File: config.mk
export PLATFORM = ihp-sg13g2
export DESIGN_NAME = seq_alu
export DESIGN_NICKNAME = d
export VERILOG_FILES = /design/src/rtl/seq_alu.sv
export SDC_FILE = /design/constraint.sdc
export NUM_CORES = 2
export LEC_CHECK = 0
export ABC_AREA = 1
export BUFFER_PORTS_ARGS = -buffer_cell sg13g2_buf_2
export CORE_ASPECT_RATIO = 0.8
export CORE_MARGIN = 20
export CORE_UTILIZATION = 55
export DETAILED_ROUTE_END_ITERATION = 10
export HOLD_SLACK_MARGIN = 0.06
export PLACE_DENSITY = 0.72
export REMOVE_ABC_BUFFERS = 1
export SYNTH_ARGS = -nofsm -noshare
export SYNTH_HDL_FRONTEND = slang
export SYNTH_SLANG_ARGS = --single-unit
File: constraint.sdc
create_clock -name clk -period 4.3 [get_ports clk]
set_input_delay 0.645 -clock clk [delete_from_list [all_inputs] [get_ports clk]]
set_output_delay 0.645 -clock clk [all_outputs]
set_load 0.01 [all_outputs]
File: src/rtl/seq_alu.sv
`default_nettype none
// ============================================================================
// Module   : seq_alu
// Purpose  : Multi-cycle ALU. Single-cycle ops finish with a registered
//            result one cycle after accept. Signed multiply (shift-add) and
//            signed divide (restoring) iterate one bit per cycle, followed by
//            a sign-correction cycle.
// Ports    : clk          - system clock (rising edge)
//            clear        - synchronous active-low reset
//            start        - request, accepted when busy=0 (IDLE or DONE)
//            opcode       - operation select, sampled on accept
//            branch_flag  - condition for the branch-add op
//            a, y, b      - operands (unary source, first, second/shift)
//            busy         - multi-cycle op in flight
//            done         - one-cycle pulse, result valid
//            result_hi/lo - upper/lower result words
//            zero         - {result_hi,result_lo} == 0
//            div_by_zero  - last completed op was a divide by zero
//            illegal_op   - last completed op had an unsupported opcode
// Revision : 1.0 - initial release
// ============================================================================
module seq_alu #(
  parameter int WIDTH = 32,
  parameter int SHW   = $clog2(WIDTH)
) (
  input  logic             clk,
  input  logic             clear,
  input  logic             start,
  input  logic [4:0]       opcode,
  input  logic             branch_flag,
  input  logic [WIDTH-1:0] a,
  input  logic [WIDTH-1:0] y,
  input  logic [WIDTH-1:0] b,
  output logic             busy,
  output logic             done,
  output logic [WIDTH-1:0] result_hi,
  output logic [WIDTH-1:0] result_lo,
  output logic             zero,
  output logic             div_by_zero,
  output logic             illegal_op
);

  typedef enum logic [2:0] {
    S_IDLE = 3'd0,
    S_MUL  = 3'd1,
    S_DIV  = 3'd2,
    S_FIX  = 3'd3,
    S_DONE = 3'd4
  } state_e;

  localparam logic [4:0]     OP_MUL   = 5'b01110;
  localparam logic [4:0]     OP_DIV   = 5'b01111;
  localparam logic [SHW-1:0] CNT_LAST = SHW'(WIDTH - 1);

  state_e           state_q, state_d;
  logic [SHW-1:0]   cnt_q, cnt_d;
  logic             is_div_q, is_div_d;
  logic             neg_q, neg_d;          // quotient/product must be negated
  logic             rem_neg_q, rem_neg_d;  // remainder takes dividend sign
  logic             dbz_pend_q, dbz_pend_d;
  logic [WIDTH-1:0] y_q, y_d;              // raw dividend for the b==0 case
  logic [WIDTH-1:0] mag_q, mag_d;          // multiplicand or divisor magnitude
  logic [WIDTH-1:0] hi_q, hi_d;            // partial product hi / remainder
  logic [WIDTH-1:0] lo_q, lo_d;            // multiplier / dividend -> quotient
  logic             busy_q, busy_d;
  logic             done_q, done_d;
  logic [WIDTH-1:0] res_hi_q, res_hi_d;
  logic [WIDTH-1:0] res_lo_q, res_lo_d;
  logic             zero_q, zero_d;
  logic             dbz_q, dbz_d;
  logic             ill_q, ill_d;

  // ---------------------------------------------------------------- single ops
  logic [SHW-1:0]   sh_amt;
  logic [SHW-1:0]   sh_neg;
  logic             sh_big;
  logic [WIDTH-1:0] single_res;
  logic             single_ill;

  always_comb begin
    sh_amt     = b[SHW-1:0];
    // (WIDTH - s) mod WIDTH; a zero rotate then ORs y with itself.
    sh_neg     = SHW'(0) - sh_amt;
    sh_big     = |b[WIDTH-1:SHW];
    single_res = '0;
    single_ill = 1'b0;
    unique case (opcode)
      5'b00000, 5'b00001, 5'b00010,
      5'b00011, 5'b01011: single_res = y + b;
      5'b00100:           single_res = y - b;
      5'b00101:           single_res = sh_big ? '0 : (y >> sh_amt);
      5'b00110:           single_res = sh_big ? '0 : (y << sh_amt);
      5'b00111:           single_res = (y >> sh_amt) | (y << sh_neg);
      5'b01000:           single_res = (y << sh_amt) | (y >> sh_neg);
      5'b01001, 5'b01100: single_res = y & b;
      5'b01010, 5'b01101: single_res = y | b;
      5'b10000:           single_res = '0 - a;
      5'b10001:           single_res = ~a;
      5'b10010:           single_res = branch_flag ? (y + b) : y;
      default:            single_ill = 1'b1;
    endcase
  end

  // -------------------------------------------------------- iteration datapath
  logic [WIDTH:0]     mul_sum;
  logic [WIDTH:0]     rem_shift;
  logic [WIDTH:0]     rem_diff;
  logic [2*WIDTH-1:0] prod_fix;
  logic [WIDTH-1:0]   quo_fix;
  logic [WIDTH-1:0]   rem_fix;
  logic [WIDTH-1:0]   abs_y;
  logic [WIDTH-1:0]   abs_b;

  always_comb begin
    // Unsigned magnitudes; the most-negative value maps to 2^(WIDTH-1) exactly.
    abs_y     = y[WIDTH-1] ? ('0 - y) : y;
    abs_b     = b[WIDTH-1] ? ('0 - b) : b;
    mul_sum   = {1'b0, hi_q} + {1'b0, (lo_q[0] ? mag_q : '0)};
    rem_shift = {hi_q, lo_q[WIDTH-1]};
    rem_diff  = rem_shift - {1'b0, mag_q};
    prod_fix  = neg_q ? ('0 - {hi_q, lo_q}) : {hi_q, lo_q};
    quo_fix   = neg_q ? ('0 - lo_q) : lo_q;
    rem_fix   = rem_neg_q ? ('0 - hi_q) : hi_q;
  end

  // --------------------------------------------------------- next-state logic
  always_comb begin
    state_d    = state_q;
    cnt_d      = cnt_q;
    is_div_d   = is_div_q;
    neg_d      = neg_q;
    rem_neg_d  = rem_neg_q;
    dbz_pend_d = dbz_pend_q;
    y_d        = y_q;
    mag_d      = mag_q;
    hi_d       = hi_q;
    lo_d       = lo_q;
    busy_d     = busy_q;
    done_d     = 1'b0;
    res_hi_d   = res_hi_q;
    res_lo_d   = res_lo_q;
    zero_d     = zero_q;
    dbz_d      = dbz_q;
    ill_d      = ill_q;

    case (state_q)
      S_IDLE, S_DONE: begin
        busy_d = 1'b0;
        if (start) begin
          cnt_d = '0;
          y_d   = y;
          neg_d = y[WIDTH-1] ^ b[WIDTH-1];
          hi_d  = '0;
          if (opcode == OP_MUL) begin
            is_div_d = 1'b0;
            mag_d    = abs_y;
            lo_d     = abs_b;
            busy_d   = 1'b1;
            state_d  = S_MUL;
          end else if (opcode == OP_DIV) begin
            is_div_d   = 1'b1;
            mag_d      = abs_b;
            lo_d       = abs_y;
            rem_neg_d  = y[WIDTH-1];
            dbz_pend_d = (b == '0);
            busy_d     = 1'b1;
            state_d    = S_DIV;
          end else begin
            done_d   = 1'b1;
            res_hi_d = '0;
            res_lo_d = single_res;
            zero_d   = (single_res == '0);
            dbz_d    = 1'b0;
            ill_d    = single_ill;
            state_d  = S_DONE;
          end
        end else begin
          state_d = S_IDLE;
        end
      end

      S_MUL: begin
        // Add-then-shift-right: the multiplier drains out of lo as the
        // product's low word shifts in.
        hi_d  = mul_sum[WIDTH:1];
        lo_d  = {mul_sum[0], lo_q[WIDTH-1:1]};
        cnt_d = cnt_q + SHW'(1);
        if (cnt_q == CNT_LAST) state_d = S_FIX;
      end

      S_DIV: begin
        // rem_diff[WIDTH] set means the trial subtraction went negative,
        // so the shifted remainder is kept (restored) and the quotient bit is 0.
        if (!rem_diff[WIDTH]) begin
          hi_d = rem_diff[WIDTH-1:0];
          lo_d = {lo_q[WIDTH-2:0], 1'b1};
        end else begin
          hi_d = rem_shift[WIDTH-1:0];
          lo_d = {lo_q[WIDTH-2:0], 1'b0};
        end
        cnt_d = cnt_q + SHW'(1);
        if (cnt_q == CNT_LAST) state_d = S_FIX;
      end

      S_FIX: begin
        busy_d  = 1'b0;
        done_d  = 1'b1;
        ill_d   = 1'b0;
        state_d = S_DONE;
        if (!is_div_q) begin
          res_hi_d = prod_fix[2*WIDTH-1:WIDTH];
          res_lo_d = prod_fix[WIDTH-1:0];
          zero_d   = (prod_fix == '0);
          dbz_d    = 1'b0;
        end else if (dbz_pend_q) begin
          res_hi_d = y_q;
          res_lo_d = '1;
          zero_d   = 1'b0;
          dbz_d    = 1'b1;
        end else begin
          res_hi_d = rem_fix;
          res_lo_d = quo_fix;
          zero_d   = ({rem_fix, quo_fix} == '0);
          dbz_d    = 1'b0;
        end
      end

      default: begin
        busy_d  = 1'b0;
        state_d = S_IDLE;
      end
    endcase
  end

  // ---------------------------------------------------------------- registers
  always_ff @(posedge clk) begin
    if (!clear) begin
      state_q    <= S_IDLE;
      cnt_q      <= '0;
      is_div_q   <= 1'b0;
      neg_q      <= 1'b0;
      rem_neg_q  <= 1'b0;
      dbz_pend_q <= 1'b0;
      y_q        <= '0;
      mag_q      <= '0;
      hi_q       <= '0;
      lo_q       <= '0;
      busy_q     <= 1'b0;
      done_q     <= 1'b0;
      res_hi_q   <= '0;
      res_lo_q   <= '0;
      zero_q     <= 1'b0;
      dbz_q      <= 1'b0;
      ill_q      <= 1'b0;
    end else begin
      state_q    <= state_d;
      cnt_q      <= cnt_d;
      is_div_q   <= is_div_d;
      neg_q      <= neg_d;
      rem_neg_q  <= rem_neg_d;
      dbz_pend_q <= dbz_pend_d;
      y_q        <= y_d;
      mag_q      <= mag_d;
      hi_q       <= hi_d;
      lo_q       <= lo_d;
      busy_q     <= busy_d;
      done_q     <= done_d;
      res_hi_q   <= res_hi_d;
      res_lo_q   <= res_lo_d;
      zero_q     <= zero_d;
      dbz_q      <= dbz_d;
      ill_q      <= ill_d;
    end
  end

  assign busy        = busy_q;
  assign done        = done_q;
  assign result_hi   = res_hi_q;
  assign result_lo   = res_lo_q;
  assign zero        = zero_q;
  assign div_by_zero = dbz_q;
  assign illegal_op  = ill_q;

endmodule
`default_nettype wire
==> flow_metrics.env <==
export IMPL_outcome="complete, but fails checks"
export IMPL_violations="setup timing"
export IMPL_timing_final_hold_violations=0
export IMPL_slowest_stage="nor4_1"
export IMPL_rsz0062_at_grt="true"
export IMPL_drc=0
export IMPL_fin_ws_ps=-157
export IMPL_p_leak_nw=2320
export IMPL_fillers=5457
export IMPL_place_ws_ps=-274
export IMPL_intPower_mw=6.27
export IMPL_dp_cells=5487
export IMPL_avgSynthCellArea_um2=10.6
export IMPL_critPathRequiredTime_ps=4450
export IMPL_arrival_ps=4600
export IMPL_yosys_warnings=1
export IMPL_first_iter_violations=3141
export IMPL_synth_ff_type="dfrbpq_1"
export IMPL_regArea_um2=10200
export IMPL_power_total_mw=11.2
export IMPL_multi_input_area_um2=33300
export IMPL_drv_cap=0
export IMPL_die_h_um=312
export IMPL_p_clk_frac=0.161
export IMPL_nWellTaps=0
export IMPL_fanout_violations=0
export IMPL_wl_metal2_um=63600
export IMPL_drive_gt1_frac=0.0847
export IMPL_slowest_delay_ps=290
export IMPL_antenna_found_initial=0
export IMPL_fin_cells=5562
export IMPL_path_max_fanout=7
export IMPL_first_pass_iters=5
export IMPL_syn_instance_count=4803
export IMPL_start_kind="input pin"
export IMPL_end_kind="flip-flop"
export IMPL_critPathTopFamily="simple AND/OR/NAND/NOR gates"
export IMPL_first_global_vias=34616
export IMPL_via_per_inst=6.58
export IMPL_wl_metal3_um=85000
export IMPL_worst_setup_path_type="input pin to flip-flop"
export IMPL_p_per_area_nw_per_um2=195
export IMPL_portBuffers=173
export IMPL_synth_area_um2=51000
export IMPL_switching_share=0.438
export IMPL_slew_headroom=0.802
export IMPL_fin_crit_ps=4460
export IMPL_cts_sinks=209
export IMPL_path_clk_slew_ps=30
export IMPL_grtUsageTotal=0.180
export IMPL_tightest_slew_ps=496
export IMPL_fmax_ghz=0.224
export IMPL_slew_viol_final=0
export IMPL_fin_util=0.627
export IMPL_area_growth_pct=12.1
export IMPL_wl_per_cell_um=30.9
export IMPL_cts_root_buf="buf_16"
export IMPL_period_share=1.04
export IMPL_fin_nets=5665
export IMPL_ant_nets=0
export IMPL_vdd_drop_max_uv=13400
export IMPL_row_count=71
export IMPL_gp_congestion=0.778
export IMPL_overflow=0
export IMPL_core_um2=91200
export IMPL_synth_seq_area_share=0.201
export IMPL_grt_pass1_wl_um=247000
export IMPL_ctsHoldBuffers=0
export IMPL_fin_skew_ps=21.8
export IMPL_crit_top_cell="nand2_1"
export IMPL_vias=36618
export IMPL_hold_path_class="flip-flop to flip-flop"
export IMPL_routed_wl_um=172000
export IMPL_grt_max_degree=9
export IMPL_cts_tree="built"
export IMPL_p_sw_mw=4.88
export IMPL_critical_path_buf_inv_count=5
export IMPL_place_hpwl_um=147000
export IMPL_p_comb_frac=0.522
export IMPL_synth_cell_types=38
export IMPL_clkLatencyLatePin_ps=270
export IMPL_whs_ps=285
export IMPL_ys_ff_latch=209
export IMPL_start_util=0.559
export IMPL_die_w_um=380
export IMPL_pwr_share_seq=0.318
export IMPL_setup_viol=2
export IMPL_htree_levels=2
export IMPL_cts_made_buffers=32
export IMPL_clock_path_buffers=3
export IMPL_dr_wl_metal4_um=14600
export IMPL_dieArea_um2=119000
export IMPL_io_pins=174
==> final cells by class <==
| cell class | instances | area share |
|---|---|---|
| Clock inverter | 1 | 0.0000952 |
| Timing Repair Buffer | 948 | 0.135 |
| Tie cell | 209 | 0.0265 |
| Sequential cell | 209 | 0.179 |
| Multi-Input combinational cell | 3675 | 0.582 |
| Antenna cell | 1 | 0.0000952 |
| Clock buffer | 34 | 0.0270 |
| Inverter | 485 | 0.0496 |
==> synth_stat cells (all sizes together), types with 29 or more instances <==
cell      n  share of area
a22oi    67          0.014
a21oi   675           0.12
a221oi   97          0.028
nand2b  103          0.019
nand4    36         0.0077
nor2b    74          0.013
dfrbpq  209           0.20
o21ai   579           0.10
nor4     29         0.0064
buf     433          0.092
nor2    495          0.074
nand3   273          0.049
nand2   899           0.13
nor3    106          0.020
xnor2   152          0.043
inv     485          0.056
==> flip-flops by register name, summed over array words and instances, names as in the netlist, 3 cells and up <==
name,flops
result_hi,32
result_lo,32
hi_q,32
lo_q,32
state_q,3
cnt_q,5
mag_q,32
y_q,32
==> layout by cell type, fill, tap and decap left out, drive strengths merged, types with 2 or more instances in the layout <==
cell	n
nand2	899
a22oi	67
nor3	106
mux2	22
a21o	13
tiehi	209
inv	486
and3	5
nand2b	103
nor2	495
nor4	29
xor2	16
a221oi	97
nand3	273
buf	982
dfrbpq	209
xnor2	152
o21ai	579
and4	2
a21oi	675
nand3b	16
and2	15
nor2b	74
nand4	36
==> final timing paths <==
kind | start | end | slack, ps | cells past startpoint
setup / recovery | b[0] | zero$_SDFFE_PN0P_ | -160 | 37
hold / removal | cnt_q[4]$_SDFFE_PN0P_ | cnt_q[4]$_SDFFE_PN0P_ | 290 | 2
setup reg to reg | lo_q[0]$_SDFFE_PN0P_ | hi_q[14]$_SDFFE_PN0P_ | -90 | 47
hold reg to reg | cnt_q[4]$_SDFFE_PN0P_ | cnt_q[4]$_SDFFE_PN0P_ | 290 | 2
==> power groups by stage <==
| stage | Combinational, mW | Clock (mW) | Sequential (mW) |
|---|---|---|---|
| 2_1_floorplan | 3.42 | 0 | 3.49 |
| 3_3_place_gp | 5.39 | 0 | 3.55 |
| 3_5_place_dp | 5.47 | 0 | 3.55 |
| 4_1_cts | 5.51 | 1.78 | 3.53 |
| 5_1_grt | 6.21 | 1.86 | 3.58 |
| 6_report | 5.82 | 1.79 | 3.55 |
==> repair_timing <==
item / 4_1_cts / 5_1_grt
setup buffers: 0 / 39
setup endpoints to repair: 2 / 34
resized for setup: 2 / 25
pin swaps: 1 / 12
==> worst register-to-register path: cells and delay by family (launching register included) <==
kind	cells	stage delay, ps
XOR/XNOR	1	120
AND/OR/NAND/NOR	18	1620
flip-flops	1	250
buffers and inverters	26	2110
AO/OA/AOI/OAI	2	200
==> stage by stage <==
stage,setup TNS (ps),area (µm²)
after global placement,-295,55200
after global routing,-930,57200
after detailed placement,-290,55200
after floorplan,-10400,47800
after CTS,0,56800
final,-251,57200
==> routing by layer <==
| metal | share of wire | track usage | vias up |
|---|---|---|---|
| Metal5 | 0.050 | 0.0286 | - |
| Metal4 | 0.085 | 0.00938 | 367 |
| Metal3 | 0.49 | 0.334 | 2357 |
| Metal2 | 0.37 | 0.345 | 16520 |
| Metal1 | - | - | 17374 |
==> kinds of logic (layout without fill, tap and decap cells) <==
| group | after synthesis | count (layout) | synth area share |
|---|---|---|---|
| AND/OR/NAND/NOR | 2054 | 2054 | 0.327 |
| other | 1 | 210 | 0.000142 |
| multiplexers | 22 | 22 | 0.00783 |
| flip-flops | 209 | 209 | 0.201 |
| buffers and inverters | 918 | 1468 | 0.148 |
| XOR/XNOR | 168 | 168 | 0.0478 |
| AO/OA/AOI/OAI | 1431 | 1431 | 0.268 |
(Power assumes the default switching activity.)
